Note: the PDK is modified. The flow below ran on ASAP7 with modified .lib files, in which the cells' delays, pin capacitances and power were randomly rescaled. The results are therefore not those of the original ASAP7. The other PDK files (.lef, .gds, wire RC) are unchanged.

===== src/rtl/seq_cmp_pkg.sv =====
// Shared types and elaboration helpers for the digit-serial magnitude comparator.
// Optional early exit is selected with the SEQ_CMP_EARLY_EXIT_EN macro in the top module.
package seq_cmp_pkg;

  typedef enum logic [1:0] {
    ST_IDLE    = 2'd0,
    ST_COMPARE = 2'd1,
    ST_DONE    = 2'd2
  } state_t;

  // Number of compare cycles for a given operand and digit width.
  function automatic int unsigned calc_ndig(input int unsigned width, input int unsigned digit);
    return width / digit;
  endfunction

  // Operands must split into a whole number of digits.
  function automatic bit width_legal(input int unsigned width, input int unsigned digit);
    return (digit != 0) && (width >= digit) && ((width % digit) == 0);
  endfunction

endpackage


===== src/rtl/cmp_digit.sv =====
// Combinational magnitude compare of one W-bit digit, MSB-first prefix chain.
module cmp_digit #(
  parameter int unsigned W = 4
) (
  output logic         gt,
  output logic         lt,
  output logic         eq,
  input  logic [W-1:0] a,
  input  logic [W-1:0] b
);

  logic prefix_eq;

  // A bit decides only if every more significant bit pair was equal.
  always_comb begin
    gt        = 1'b0;
    lt        = 1'b0;
    prefix_eq = 1'b1;
    for (int i = int'(W) - 1; i >= 0; i--) begin
      gt        = gt | (prefix_eq & a[i] & ~b[i]);
      lt        = lt | (prefix_eq & ~a[i] & b[i]);
      prefix_eq = prefix_eq & ~(a[i] ^ b[i]);
    end
    eq = &(~(a ^ b));
  end

endmodule


===== src/rtl/seq_magnitude_comparator.sv =====
// Digit-serial WIDTH-bit magnitude comparator with valid/ready in and out handshakes.
// Define SEQ_CMP_EARLY_EXIT_EN to finish on the first unequal digit instead of after NDIG cycles.
module seq_magnitude_comparator
  import seq_cmp_pkg::*;
#(
  parameter int unsigned WIDTH = 16,
  parameter int unsigned DIGIT = 4
) (
  input  logic             clock,
  input  logic             reset_n,
  input  logic             in_valid,
  output logic             in_ready,
  input  logic [WIDTH-1:0] A,
  input  logic [WIDTH-1:0] B,
  input  logic             signed_mode,
  output logic             out_valid,
  input  logic             out_ready,
  output logic             A_gt_B,
  output logic             A_lt_B,
  output logic             A_eq_B
);

  localparam int unsigned NDIG  = calc_ndig(WIDTH, DIGIT);
  localparam int unsigned CNT_W = (NDIG > 1) ? $clog2(NDIG) : 1;

  if (!width_legal(WIDTH, DIGIT)) begin : g_illegal_width
    $error("seq_magnitude_comparator: WIDTH must be a non-zero multiple of DIGIT");
  end

  state_t             state_q, state_n;
  logic [WIDTH-1:0]   a_sh_q, a_sh_n;
  logic [WIDTH-1:0]   b_sh_q, b_sh_n;
  logic [CNT_W-1:0]   cnt_q, cnt_n;
  logic               decided_q, decided_n;
  logic               in_ready_n;
  logic               out_valid_n;
  logic               gt_n, lt_n, eq_n;
  logic [WIDTH-1:0]   a_ld, b_ld;
  logic               dig_gt, dig_lt, dig_eq;

  cmp_digit #(
    .W (DIGIT)
  ) u_cmp_digit (
    .gt (dig_gt),
    .lt (dig_lt),
    .eq (dig_eq),
    .a  (a_sh_q[WIDTH-1 -: DIGIT]),
    .b  (b_sh_q[WIDTH-1 -: DIGIT])
  );

  // Flipping both sign bits maps two's-complement order onto unsigned order.
  always_comb begin
    a_ld = A;
    b_ld = B;
    if (signed_mode) begin
      a_ld[WIDTH-1] = ~A[WIDTH-1];
      b_ld[WIDTH-1] = ~B[WIDTH-1];
    end
  end

  // Next-state and registered-output logic.
  always_comb begin
    state_n     = state_q;
    a_sh_n      = a_sh_q;
    b_sh_n      = b_sh_q;
    cnt_n       = cnt_q;
    decided_n   = decided_q;
    out_valid_n = out_valid;
    gt_n        = A_gt_B;
    lt_n        = A_lt_B;
    eq_n        = A_eq_B;

    unique case (state_q)
      ST_IDLE: begin
        if (in_valid && in_ready) begin
          a_sh_n    = a_ld;
          b_sh_n    = b_ld;
          cnt_n     = '0;
          decided_n = 1'b0;
          gt_n      = 1'b0;
          lt_n      = 1'b0;
          eq_n      = 1'b0;
          state_n   = ST_COMPARE;
        end
      end

      ST_COMPARE: begin
        a_sh_n = a_sh_q << DIGIT;
        b_sh_n = b_sh_q << DIGIT;
        cnt_n  = cnt_q + CNT_W'(1);
        // First unequal digit fixes the answer; later digits are ignored.
        if (!dig_eq && !decided_q) begin
          gt_n      = dig_gt;
          lt_n      = dig_lt;
          decided_n = 1'b1;
`ifdef SEQ_CMP_EARLY_EXIT_EN
          state_n     = ST_DONE;
          out_valid_n = 1'b1;
`endif
        end
        if (cnt_q == CNT_W'(NDIG - 1)) begin
          if (dig_eq && !decided_q) begin
            eq_n = 1'b1;
          end
          state_n     = ST_DONE;
          out_valid_n = 1'b1;
        end
      end

      ST_DONE: begin
        if (out_ready) begin
          out_valid_n = 1'b0;
          state_n     = ST_IDLE;
        end
      end

      default: begin
        state_n     = ST_IDLE;
        out_valid_n = 1'b0;
      end
    endcase

    in_ready_n = (state_n == ST_IDLE);
  end

  always_ff @(posedge clock or negedge reset_n) begin
    if (!reset_n) begin
      state_q   <= ST_IDLE;
      a_sh_q    <= '0;
      b_sh_q    <= '0;
      cnt_q     <= '0;
      decided_q <= 1'b0;
      in_ready  <= 1'b1;
      out_valid <= 1'b0;
      A_gt_B    <= 1'b0;
      A_lt_B    <= 1'b0;
      A_eq_B    <= 1'b0;
    end else begin
      state_q   <= state_n;
      a_sh_q    <= a_sh_n;
      b_sh_q    <= b_sh_n;
      cnt_q     <= cnt_n;
      decided_q <= decided_n;
      in_ready  <= in_ready_n;
      out_valid <= out_valid_n;
      A_gt_B    <= gt_n;
      A_lt_B    <= lt_n;
      A_eq_B    <= eq_n;
    end
  end

endmodule

===== config.mk =====
export PLATFORM = asap7
export DESIGN_NAME = seq_magnitude_comparator
export DESIGN_NICKNAME = d
export VERILOG_FILES = /design/src/rtl/seq_cmp_pkg.sv /design/src/rtl/cmp_digit.sv /design/src/rtl/seq_magnitude_comparator.sv
export SDC_FILE = /design/constraint.sdc
export NUM_CORES = 1
export LEC_CHECK = 0
export BUFFER_PORTS_ARGS = -buffer_cell BUFx2_ASAP7_75t_R
export CAP_MARGIN = 20
export CORE_AREA = 0.5 0.5 9 9.2
export CORNER = TC
export DETAILED_ROUTE_END_ITERATION = 12
export DIE_AREA = 0 0 9.5 9.7
export MAX_ROUTING_LAYER = M5
export PLACE_DENSITY = 0.74
export SLEW_MARGIN = 20
export SYNTH_ARGS = -nofsm -noshare
export SYNTH_HDL_FRONTEND = slang
export SYNTH_SLANG_ARGS = --single-unit
export TC_NLDM_LIB_FILES = /design/modified/asap7sc7p5t_AO_RVT_TT_nldm_211120.lib /design/modified/asap7sc7p5t_INVBUF_RVT_TT_nldm_220122.lib /design/modified/asap7sc7p5t_OA_RVT_TT_nldm_211120.lib /design/modified/asap7sc7p5t_SIMPLE_RVT_TT_nldm_211120.lib /design/modified/asap7sc7p5t_SEQ_RVT_TT_nldm_220123.lib

===== constraint.sdc =====
# times in ps, capacitances in fF
create_clock -name clock -period 260 [get_ports clock]
set_input_delay 13 -clock clock [delete_from_list [all_inputs] [get_ports clock]]
set_output_delay 13 -clock clock [all_outputs]
set_load 1 [all_outputs]

===== asap7_excerpts/config.mk =====
# From asap7/config.mk (excerpt)
# The design's config.mk overrides what is set with ?=.
export DONT_USE_CELLS          = *x1p*_ASAP7* *xp*_ASAP7*
export DONT_USE_CELLS          += SDF* ICG*
export PLACE_DENSITY ?= 0.60
export MIN_ROUTING_LAYER       ?= M2
export MIN_CLK_ROUTING_LAYER   ?= M4
export MAX_ROUTING_LAYER       ?= M7

===== asap7_excerpts/tech.lef =====
# From asap7/lef/asap7_tech_1x_201209.lef (excerpt)
LAYER M1
  TYPE ROUTING ;
  DIRECTION VERTICAL ;
  PITCH 0.036 ;
  WIDTH 0.018 ;
END M1
LAYER M2
  TYPE ROUTING ;
  DIRECTION HORIZONTAL ;
  WIDTH 0.018 ;
  PITCH 0.045 0.036 ;
END M2
LAYER M3
  TYPE ROUTING ;
  DIRECTION VERTICAL ;
  PITCH 0.036 ;
  WIDTH 0.018 ;
END M3
LAYER M4
  TYPE ROUTING ;
  DIRECTION HORIZONTAL ;
  PITCH 0.048 ;
  WIDTH 0.024 ;
END M4
LAYER M5
  TYPE ROUTING ;
  DIRECTION VERTICAL ;
  PITCH 0.048 ;
  WIDTH 0.024 ;
END M5
LAYER M6
  TYPE ROUTING ;
  DIRECTION HORIZONTAL ;
  PITCH 0.064 ;
  WIDTH 0.032 ;
END M6
LAYER M7
  TYPE ROUTING ;
  DIRECTION VERTICAL ;
  PITCH 0.064 ;
  WIDTH 0.032 ;
  TYPE ROUTING ;
  DIRECTION VERTICAL ;
END M7
# From asap7/lef/asap7sc7p5t_28_R_1x_220121a.lef (excerpt)
SITE asap7sc7p5t
  CLASS CORE ;
  SIZE 0.054 BY 0.270 ;
END asap7sc7p5t

===== asap7_excerpts/setRC.tcl =====
# From asap7/setRC.tcl (excerpt)
# kohm/um and fF/um, for estimates until the routed wires are extracted.
set_layer_rc -layer M2 -resistance 4.62311E-02 -capacitance 1.84542E-01
set_layer_rc -layer M3 -resistance 3.63251E-02 -capacitance 1.53955E-01
set_layer_rc -layer M4 -resistance 2.03083E-02 -capacitance 1.89434E-01
set_layer_rc -layer M5 -resistance 1.93005E-02 -capacitance 1.71593E-01
set_layer_rc -layer M6 -resistance 1.18619E-02 -capacitance 1.76146E-01
set_layer_rc -layer M7 -resistance 1.25311E-02 -capacitance 1.47030E-01
set_wire_rc -signal -resistance 3.23151E-02 -capacitance 1.73323E-01
set_wire_rc -clock -resistance 5.13971E-02 -capacitance 1.44549E-01

===== asap7_excerpts/modified/cells.lib =====
/* modified .lib: these are not the original PDK's values */
/* Excerpt of the modified library that the flow read. Cells: for some kinds of gate, the type with
   the most instances after synthesis. It also covers part of the worst setup path after layout.
   Delay tables are given for some arcs of that path, cut to the rows and columns near its slews and
   loads. The other tables are samples, cut to their first index points. All files have the units
   and conditions of the first. Everything else is left out. */
/* /design/modified/asap7sc7p5t_AO_RVT_TT_nldm_211120.lib (modified) */
library (asap7sc7p5t_AO_RVT_TT_nldm_211120) {
  delay_model : table_lookup;
  capacitive_load_unit (1,ff);
  leakage_power_unit : "1pW";
  time_unit : "1ps";
  voltage_unit : "1V";
  input_threshold_pct_fall : 50;
  input_threshold_pct_rise : 50;
  nom_voltage : 0.7;
  output_threshold_pct_fall : 50;
  output_threshold_pct_rise : 50;
  slew_lower_threshold_pct_fall : 10;
  slew_lower_threshold_pct_rise : 10;
  slew_upper_threshold_pct_fall : 90;
  slew_upper_threshold_pct_rise : 90;
  lu_table_template (delay_template_7x7_x1) {
    variable_1 : input_net_transition;
    variable_2 : total_output_net_capacitance;
  }
  power_lut_template (power_template_7x7_x1) {
    variable_1 : input_transition_time;
    variable_2 : total_output_net_capacitance;
  }
  cell (AO21x2_ASAP7_75t_R) {
    area : 0.10206;
    pin (Y) {
      direction : output;
      function : "(A1 * A2) + (B)";
      timing () {
        related_pin : "A1";
        timing_sense : positive_unate;
        timing_type : combinational;
        cell_rise (delay_template_7x7_x1) {
          index_1 ("10, 20");
          index_2 ("1.44, 2.88, 5.76, 11.52");
          values ( \
            "34.0739, 39.8828, 49.9869, 68.6808", \
            "37.6161, 43.3959, 53.489, 72.1532" \
          );
        }
      }
    }
    pin (A1) {
      direction : input;
      capacitance : 0.550776;
    }
    pin (A2) {
      direction : input;
      capacitance : 0.566082;
    }
    pin (B) {
      direction : input;
      capacitance : 0.566722;
    }
  }
  cell (AO222x2_ASAP7_75t_R) {
    area : 0.17496;
    leakage_power () {
      value : 391.739;
    }
    pin (Y) {
      direction : output;
      function : "(A1 * A2) + (B1 * B2) + (C1 * C2)";
      internal_power () {
        related_pin : "C2";
        when : "(!A1 * !A2 * !B1 * !B2 * C1)";
        rise_power (power_template_7x7_x1) {
          index_1 ("5, 10, 20");
          index_2 ("1.44, 2.88, 5.76");
          values ( \
            "0.0971217, 0.101323, 0.106117", \
            "0.0959139, 0.0999204, 0.104627", \
            "0.0910945, 0.0939833, 0.0978074" \
          );
        }
      }
    }
    pin (A1) {
      direction : input;
      capacitance : 0.542479;
    }
    pin (A2) {
      direction : input;
      capacitance : 0.509519;
    }
    pin (B1) {
      direction : input;
      capacitance : 0.538954;
    }
    pin (B2) {
      direction : input;
      capacitance : 0.494056;
    }
    pin (C1) {
      direction : input;
      capacitance : 0.583253;
    }
    pin (C2) {
      direction : input;
      capacitance : 0.540329;
    }
  }
}
/* /design/modified/asap7sc7p5t_INVBUF_RVT_TT_nldm_220122.lib (modified) */
library (asap7sc7p5t_INVBUF_RVT_TT_nldm_211120) {
  lu_table_template (delay_template_7x7_x1) {
    variable_1 : input_net_transition;
    variable_2 : total_output_net_capacitance;
  }
  power_lut_template (power_template_7x7_x1) {
    variable_1 : input_transition_time;
    variable_2 : total_output_net_capacitance;
  }
  cell (BUFx2_ASAP7_75t_R) {
    area : 0.0729;
    leakage_power () {
      value : 257.845;
    }
    pin (Y) {
      direction : output;
      function : "A";
    }
    pin (A) {
      direction : input;
      capacitance : 0.721277;
    }
  }
  cell (BUFx3_ASAP7_75t_R) {
    area : 0.08748;
    pin (Y) {
      direction : output;
      function : "A";
      timing () {
        related_pin : "A";
        timing_sense : positive_unate;
        timing_type : combinational;
        cell_rise (delay_template_7x7_x1) {
          index_1 ("40, 80");
          index_2 ("2.88, 5.76, 11.52");
          values ( \
            "42.3842, 48.8175, 60.7443", \
            "53.2397, 59.7327, 71.6687" \
          );
        }
      }
    }
    pin (A) {
      direction : input;
      capacitance : 0.849947;
    }
  }
  cell (INVx1_ASAP7_75t_R) {
    area : 0.04374;
    leakage_power () {
      value : 133.524;
    }
    pin (Y) {
      direction : output;
      function : "!A";
      internal_power () {
        related_pin : "A";
        rise_power (power_template_7x7_x1) {
          index_1 ("5, 10");
          index_2 ("0.72, 1.44");
          values ( \
            "0.0680826, 0.0698639", \
            "0.0650927, 0.0667733" \
          );
        }
      }
    }
    pin (A) {
      direction : input;
      capacitance : 0.731515;
    }
  }
  cell (INVx4_ASAP7_75t_R) {
    area : 0.08748;
    pin (Y) {
      direction : output;
      function : "!A";
      timing () {
        related_pin : "A";
        timing_sense : negative_unate;
        timing_type : combinational;
        cell_rise (delay_template_7x7_x1) {
          index_1 ("20, 40, 80, 160");
          index_2 ("2.88, 5.76, 11.52");
          values ( \
            "12.3672, 16.5941, 23.2684", \
            "16.6102, 22.4292, 31.1117", \
            "22.3475, 30.3228, 42.4415", \
            "30.1325, 41.2862, 58.1539" \
          );
        }
      }
    }
    pin (A) {
      direction : input;
      capacitance : 2.75701;
    }
  }
}
/* /design/modified/asap7sc7p5t_OA_RVT_TT_nldm_211120.lib (modified) */
library (asap7sc7p5t_OA_RVT_TT_nldm_211120) {
  lu_table_template (delay_template_7x7_x1) {
    variable_1 : input_net_transition;
    variable_2 : total_output_net_capacitance;
  }
  cell (OA21x2_ASAP7_75t_R) {
    area : 0.10206;
    pin (Y) {
      direction : output;
      function : "(A1 * B) + (A2 * B)";
      timing () {
        related_pin : "A2";
        timing_sense : positive_unate;
        timing_type : combinational;
        cell_rise (delay_template_7x7_x1) {
          index_1 ("10, 20");
          index_2 ("1.44, 2.88, 5.76");
          values ( \
            "34.0363, 39.7307, 49.5887", \
            "38.8763, 44.6228, 54.4712" \
          );
        }
      }
    }
    pin (A1) {
      direction : input;
      capacitance : 0.698902;
    }
    pin (A2) {
      direction : input;
      capacitance : 0.736963;
    }
    pin (B) {
      direction : input;
      capacitance : 0.721544;
    }
  }
  cell (OA222x2_ASAP7_75t_R) {
    area : 0.17496;
    leakage_power () {
      value : 471.235;
    }
    pin (Y) {
      direction : output;
      function : "(A1 * B1 * C1) + (A1 * B1 * C2) + (A1 * B2 * C1) + (A1 * B2 * C2) + (A2 * B1 * C1) + (A2 * B1 * C2) + (A2 * B2 * C1) + (A2 * B2 * C2)";
    }
    pin (A1) {
      direction : input;
      capacitance : 0.742229;
    }
    pin (A2) {
      direction : input;
      capacitance : 0.687242;
    }
    pin (B1) {
      direction : input;
      capacitance : 0.686192;
    }
    pin (B2) {
      direction : input;
      capacitance : 0.628629;
    }
    pin (C1) {
      direction : input;
      capacitance : 0.691087;
    }
    pin (C2) {
      direction : input;
      capacitance : 0.649136;
    }
  }
}
/* /design/modified/asap7sc7p5t_SIMPLE_RVT_TT_nldm_211120.lib (modified) */
library (asap7sc7p5t_SIMPLE_RVT_TT_nldm_211120) {
  lu_table_template (delay_template_7x7_x1) {
    variable_1 : input_net_transition;
    variable_2 : total_output_net_capacitance;
  }
  cell (AND2x2_ASAP7_75t_R) {
    area : 0.08748;
    leakage_power () {
      value : 413.409;
    }
    pin (Y) {
      direction : output;
      function : "(A * B)";
    }
    pin (A) {
      direction : input;
      capacitance : 0.724989;
    }
    pin (B) {
      direction : input;
      capacitance : 0.789483;
    }
  }
  cell (AND5x1_ASAP7_75t_R) {
    area : 0.11664;
    pin (Y) {
      direction : output;
      function : "(A * B * C * D * E)";
      timing () {
        related_pin : "B";
        timing_sense : positive_unate;
        timing_type : combinational;
        cell_rise (delay_template_7x7_x1) {
          index_1 ("10, 20, 40");
          index_2 ("5.76, 11.52, 23.04");
          values ( \
            "66.4715, 93.2928, 145.345", \
            "69.0349, 95.8621, 147.944", \
            "74.0921, 100.935, 153.01" \
          );
        }
      }
    }
    pin (A) {
      direction : input;
      capacitance : 0.773181;
    }
    pin (B) {
      direction : input;
      capacitance : 0.701493;
    }
    pin (C) {
      direction : input;
      capacitance : 0.700101;
    }
    pin (D) {
      direction : input;
      capacitance : 0.70226;
    }
    pin (E) {
      direction : input;
      capacitance : 0.757536;
    }
  }
  cell (NAND2x2_ASAP7_75t_R) {
    area : 0.1458;
    leakage_power () {
      value : 244.511;
    }
    pin (Y) {
      direction : output;
      function : "(!A) + (!B)";
      timing () {
        related_pin : "A";
        timing_sense : negative_unate;
        timing_type : combinational;
        cell_rise (delay_template_7x7_x1) {
          index_1 ("5, 10, 20");
          index_2 ("1.44, 2.88");
          values ( \
            "10.8234, 14.0113", \
            "12.6016, 15.746", \
            "16.4284, 19.6245" \
          );
        }
      }
    }
    pin (A) {
      direction : input;
      capacitance : 1.86439;
    }
    pin (B) {
      direction : input;
      capacitance : 1.97833;
    }
  }
  cell (NOR2x1_ASAP7_75t_R) {
    area : 0.08748;
    leakage_power () {
      value : 231.417;
    }
    pin (Y) {
      direction : output;
      function : "(!A * !B)";
      timing () {
        related_pin : "A";
        timing_sense : negative_unate;
        timing_type : combinational;
        cell_rise (delay_template_7x7_x1) {
          index_1 ("5, 10, 20");
          index_2 ("0.72, 1.44");
          values ( \
            "12.7247, 16.5714", \
            "14.7862, 18.6633", \
            "18.0593, 22.3734" \
          );
        }
      }
    }
    pin (A) {
      direction : input;
      capacitance : 1.27173;
    }
    pin (B) {
      direction : input;
      capacitance : 1.29182;
    }
  }
  cell (OR3x1_ASAP7_75t_R) {
    area : 0.08748;
    leakage_power () {
      value : 201.524;
    }
    pin (Y) {
      direction : output;
      function : "(A) + (B) + (C)";
      timing () {
        related_pin : "A";
        timing_sense : positive_unate;
        timing_type : combinational;
        cell_rise (delay_template_7x7_x1) {
          index_1 ("5, 10, 20");
          index_2 ("0.72, 1.44, 2.88");
          values ( \
            "12.7725, 15.7104, 21.2935", \
            "14.3812, 17.3135, 22.9054", \
            "17.1412, 20.0806, 25.6787" \
          );
        }
      }
    }
    pin (A) {
      direction : input;
      capacitance : 0.828113;
    }
    pin (B) {
      direction : input;
      capacitance : 0.774287;
    }
    pin (C) {
      direction : input;
      capacitance : 0.774687;
    }
  }
  cell (TIEHIx1_ASAP7_75t_R) {
    area : 0.04374;
    leakage_power () {
      value : 1.20126;
    }
    pin (H) {
      direction : output;
      function : "1";
    }
  }
  cell (XOR2x2_ASAP7_75t_R) {
    area : 0.16038;
    leakage_power () {
      value : 579.094;
    }
    pin (Y) {
      direction : output;
      function : "(A * !B) + (!A * B)";
      timing () {
        related_pin : "A";
        timing_sense : positive_unate;
        timing_type : combinational;
        when : "!B";
        cell_rise (delay_template_7x7_x1) {
          index_1 ("5, 10, 20");
          index_2 ("1.44, 2.88, 5.76");
          values ( \
            "23.7412, 27.7677, 34.6683", \
            "24.9845, 29.0082, 35.9087", \
            "27.2898, 31.2947, 38.1711" \
          );
        }
      }
    }
    pin (A) {
      direction : input;
      capacitance : 1.03134;
    }
    pin (B) {
      direction : input;
      capacitance : 1.08867;
    }
  }
}
/* /design/modified/asap7sc7p5t_SEQ_RVT_TT_nldm_220123.lib (modified) */
library (asap7sc7p5t_SEQ_RVT_TT_nldm_220123) {
  lu_table_template (delay_template_7x7) {
    variable_1 : input_net_transition;
    variable_2 : total_output_net_capacitance;
  }
  power_lut_template (passive_power_template_7x1) {
    variable_1 : input_transition_time;
  }
  cell (DFFASRHQNx1_ASAP7_75t_R) {
    area : 0.37908;
    leakage_power () {
      value : 851.237;
    }
    pin (QN) {
      direction : output;
      function : "IQN";
      timing () {
        related_pin : "CLK";
        timing_sense : non_unate;
        timing_type : rising_edge;
        cell_fall (delay_template_7x7) {
          index_1 ("40, 80");
          index_2 ("1.44, 2.88, 5.76, 11.52");
          values ( \
            "65.4378, 74.0752, 86.8389, 107.394", \
            "73.2451, 81.885, 94.6522, 115.21" \
          );
        }
      }
    }
    pin (CLK) {
      direction : input;
      capacitance : 0.59714;
      internal_power () {
        when : "(!D * !RESETN * !SETN * !QN)";
        rise_power (passive_power_template_7x1) {
          index_1 ("5, 10, 20");
          values ( \
            "0.18958, 0.187517, 0.184052" \
          );
        }
      }
    }
    pin (D) {
      direction : input;
      capacitance : 0.724566;
    }
    pin (RESETN) {
      direction : input;
      capacitance : 0.954329;
    }
    pin (SETN) {
      direction : input;
      capacitance : 1.39249;
    }
    ff (IQN,IQNN) {
      clear : "!SETN";
      clocked_on : "CLK";
      next_state : "!D";
      preset : "!RESETN";
    }
  }
}

The following results are with the modified .lib, not the original.
---- The excerpt's cells in the synthesized netlist ----
instances and area
  cell type                      count  total area (um^2)
  DFFASRHQNx1                    42     15.921
  INVx1                          42     1.837
  AO222x2                        22     3.849
  XOR2x2                         6      0.962
  BUFx2                          6      0.437
  OA222x2                        4      0.700
  AND2x2                         4      0.350
  OA21x2                         3      0.306
  OR3x1                          3      0.262
  INVx4                          2      0.175
  NOR2x1                         2      0.175
  NAND2x2                        1      0.146
  AND5x1                         1      0.117
  AO21x2                         1      0.102
  TIEHIx1                        1      0.044
  types not in the excerpt (14)  39     5.074
  total                          179    30.458

---- Cell delays on the worst setup path of the routed design ----
With extracted wires. A load is pins plus wire; the timer also models wire resistance, so a delay can differ from the table's value at that load.
start of the path
  kind .................................... register -> register
  launch clock arrival .................... 97.6 ps
arc by arc
  cell type    timing arc  edges       wire delay to the input (ps)  input transition (ps)  output load (fF)  cell delay (ps)  arrival at the output (ps)
  DFFASRHQNx1  CLK->QN     rise->fall  0.0                           73.9                   3.68              84.1             181.7
  INVx4        A->Y        fall->rise  0.3                           42.3                   2.70              16.5             198.4
  AO21x2       A1->Y       rise->rise  0.4                           18.6                   5.72              52.6             251.4
  BUFx3        A->Y        rise->rise  0.1                           49.2                   2.96              45.0             296.5
  AND5x1       B->Y        rise->rise  0.1                           21.5                   0.78              46.2             342.8
  OA21x2       A2->Y       rise->rise  0.0                           19.5                   1.04              37.0             379.9
at the end point
  arrival time ............................ 380.0 ps
  required time ........................... 336.9 ps
  path slack .............................. -43.1 ps

The following results are with the modified .lib, not the original.
==> results.tsv <==
stage	metric	value	unit
layout	ant diodes	0	
worst_hold_path	Worst Hold Class	in -> async	
yosys	top post-synthesis cells by area	DFFASRHQNx1 (52%), AO222x2 (13%), INVx1 (6.0%), AO22x2 (3.8%), XOR2x2 (3.2%)	
sta	min Tclk post-route	303.1	ps
placement	post-DP HPWL	408.2	µm
placement	GP Congestion	0.6175	
yosys	Post-Syn Area per Cell	0.1702	µm²
drt	detailed-route via count	2556	
yosys	dominant synthesized flop cell	DFFASRHQNx1	
power	Power Total	894.1	µW
placement	PortBufs	41	
critical_path	CP Data Required Time	337	ps
drt	post-route ant nets	0	
layout	nets	391	
critical_path	CP startpoint	in_ready	
layout	# fillers	339	
critical_path	crit-path leading delay family	compound AO/OA/AOI/OAI gates	
floorplanning	IO Pins	42	
floorplanning	DIE HEIGHT	9.700	µm
floorplanning	Rows	32	
floorplanning	Core Box Area	72.78	µm²
yosys	Syn Inst Count	179	
critical_path	Reg2Reg Capture Point	A_eq_B	
sta	clock skew	12.05	ps
sta	setup ws final	-43.10	ps
critical_path	startpoint types	flip-flop	
grt	gr ovfl total	0	
critical_path	WP buf/inv	2	
yosys	FF+latch count, synth	42	
grt	Global Route Usage Sum	12.06	%
sta	Slew HR	59.58	%
power	peak supply drop	4.988	mV
sta	Worst-Margin Slew	129.3	ps
sta	final setup violation count	38	
grt	vias in the first global route	2507	
sta	endpoints failing hold	0	
yosys	dominant cell type by area after synthesis	DFFASRHQNx1	
yosys	sequential share of the synthesized area	52.27	%
drt	DR WL/cell	1.578	µm
layout	Sequential Area	15.92	µm²
clock_network	CTS tree	done	
drt	via-per-instance ratio	6.100	
drt	DRC	0	
clock_network	Sink Count	42	
yosys	post-synth cell types	29	
grt	first-pass GRT wire length	1094	µm
placement	Placement Setup Slack	-37.32	ps
layout	final instance area	44.83	µm²
critical_path	CP peak stage delay	84	ps
power	Power Dens Cells	19940	nW/µm²
drt	wl on M2	220	µm
clock_network	# H-tree levels	2	
drt	DRT iter0 DRCs	61	
yosys	Post-Syn Area	30.46	µm²
layout	area of the multi-input gates	11.65	µm²
drt	M3 wire len	359	µm
layout	synthesis-to-layout area growth	47.20	%
sta	FMAX	3299	MHz
critical_path	FF-to-FF setup slack	-43	ps
clock_network	worst skew pair latency	98	ps
flow_run	max_cap viols	0	
yosys	Ys Warns	1	
layout	final cell utilization of the core	61.60	%
sta	setup tns final	-1242	ps
floorplanning	Die Width	9.500	µm
critical_path	R2R cell count	5	
layout	Non-Filler Instances	419	
critical_path	Crit Path Max Fanout	3	
sta	hold slack	5.446	ps
critical_path	Setup CP Type	reg -> reg	
clock_network	CTS Buf Count	5	
drt	Routed WL	661	µm
critical_path	Critical R2R Launch	in_ready	
grt	maximum number of pins on one net before global-route repair	43	
drt	wire length on M4	55	µm
yosys	Synth async-reset ratio	100.0	%
critical_path	critical path depth	5	
placement	Area after DPL	37.43	µm²
outcome	failing checks	setup timing	
drt	TritonRoute pass-1 iters	4	
yosys	share of the synthesized area in the top cell type	52.27	%
critical_path	worst-path cell chain	INVx4 > AO21x2 > BUFx3 > AND5x1 > OA21x2	
sta	RSZ-0062 raised after global routing	yes	
clock_network	clock-pin slew on the worst setup and hold paths	74	ps
floorplanning	die area	92.15	µm²
critical_path	Setup crit end kind	flip-flop	
sta	Final period util	116.6	%
sta	Pins Over Slew Limit	0	
clock_network	CTS root buf	BUFx2	
critical_path	worst setup path endpoint	A_eq_B	
placement	Cells after DPL	327	
power	Leak	68.63	nW
clock_network	CTS Buffer Depth	2	
layout	layout cell share with drive strength beyond 1	59.72	%
yosys	synth cell count leaders	DFFASRHQNx1 (42), INVx1 (42), AO222x2 (22), AO22x2 (8)	
outcome	status	finished, violations left	
critical_path	Slowest cell on crit path	DFFASRHQNx1	
floorplanning	Initial Util	41.85	%
critical_path	CP arrival	380	ps
[flip-flops by register name, indices dropped and copies added, names as in the netlist, 2 cells and up]
name and flops:
state_q 2, b_sh_q 16, cnt_q 2, a_sh_q 16
[how the worst min path moves through the flow]
stage	from	end	depth (start not counted)
2_1_floorplan	reset_n	in_ready	0
3_3_place_gp	A[1]	a_sh_q[1]	2
3_5_place_dp	A[0]	a_sh_q[0]	2
4_1_cts	out_ready	state_q[1]	5
5_1_grt	reset_n	out_valid	4
6_report	reset_n	out_valid	4
[final cells by class]
cell class | count | area share, %
Clock buffer | 6 | 1.203
Clock inverter | 2 | 0.3252
Inverter | 44 | 4.650
Multi-Input combinational cell | 83 | 25.98
Sequential cell | 42 | 35.51
Tap cell | 64 | 4.163
Tie cell | 42 | 4.098
Timing Repair Buffer | 136 | 24.07
[repair_timing]
item | 4_1_cts | 5_1_grt
resized for setup | 16 | 2
endpoints found under the hold margin | 76 | 0
hold buffers | 75 | 0
gates cloned | 4 | 0
setup endpoints to repair | 38 | 39
pin swaps | 30 | 5
setup buffers | 4 | 1
[where the power goes]
group | internal (mW) | switching [mW]
registers | 0.195 | 0.0643
clock network | 0.0326 | 0.0784
logic | 0.248 | 0.276
total | 0.475 | 0.419
[worst reg2reg max path, stage delays in order (launching register included)]
cell         delay, ps
DFFASRHQNx1         84
INVx4               17
AO21x2              53
BUFx3               45
AND5x1              46
OA21x2              37
[layout by cell type, fill, tap and decap left out, types with 3 or more instances in the layout]
master       synthesis  final
AND2x2               4      4
AO21x1               4      4
AO222x2             22     22
AO22x2               8      8
AO32x1               4      4
BUFx2                6    121
BUFx3                0     10
BUFx6f               3     10
DFFASRHQNx1         42     42
INVx1               42     37
INVx2                0      5
OA21x2               3      3
OA222x2              4      4
OA31x2               3      3
OR3x1                3      3
TIEHIx1              1     42
XNOR2x2              4      4
XOR2x2               6      6
[metal layers]
layer	up-vias	track usage [%]	part of all wire, %
M3	169	20.09	54
M6	0	-	0
M4	34	2.078	8.3
M5	0	3.592	3.9
M2	1390	19.33	33
M7	-	-	0
M1	963	-	-
[cells by family (layout without fill, tap and decap cells)]
| logic type | Yosys count | count (layout) | synth area share, % |
|---|---|---|---|
| buf+inv | 54 | 188 | 9.861 |
| xor+xnor | 10 | 10 | 5.266 |
| other cells | 1 | 42 | 0.1436 |
| simple gates | 21 | 22 | 6.750 |
| flops | 42 | 42 | 52.27 |
| compound gates | 51 | 51 | 25.71 |
No activity file was read; power rests on OpenSTA's default activity.
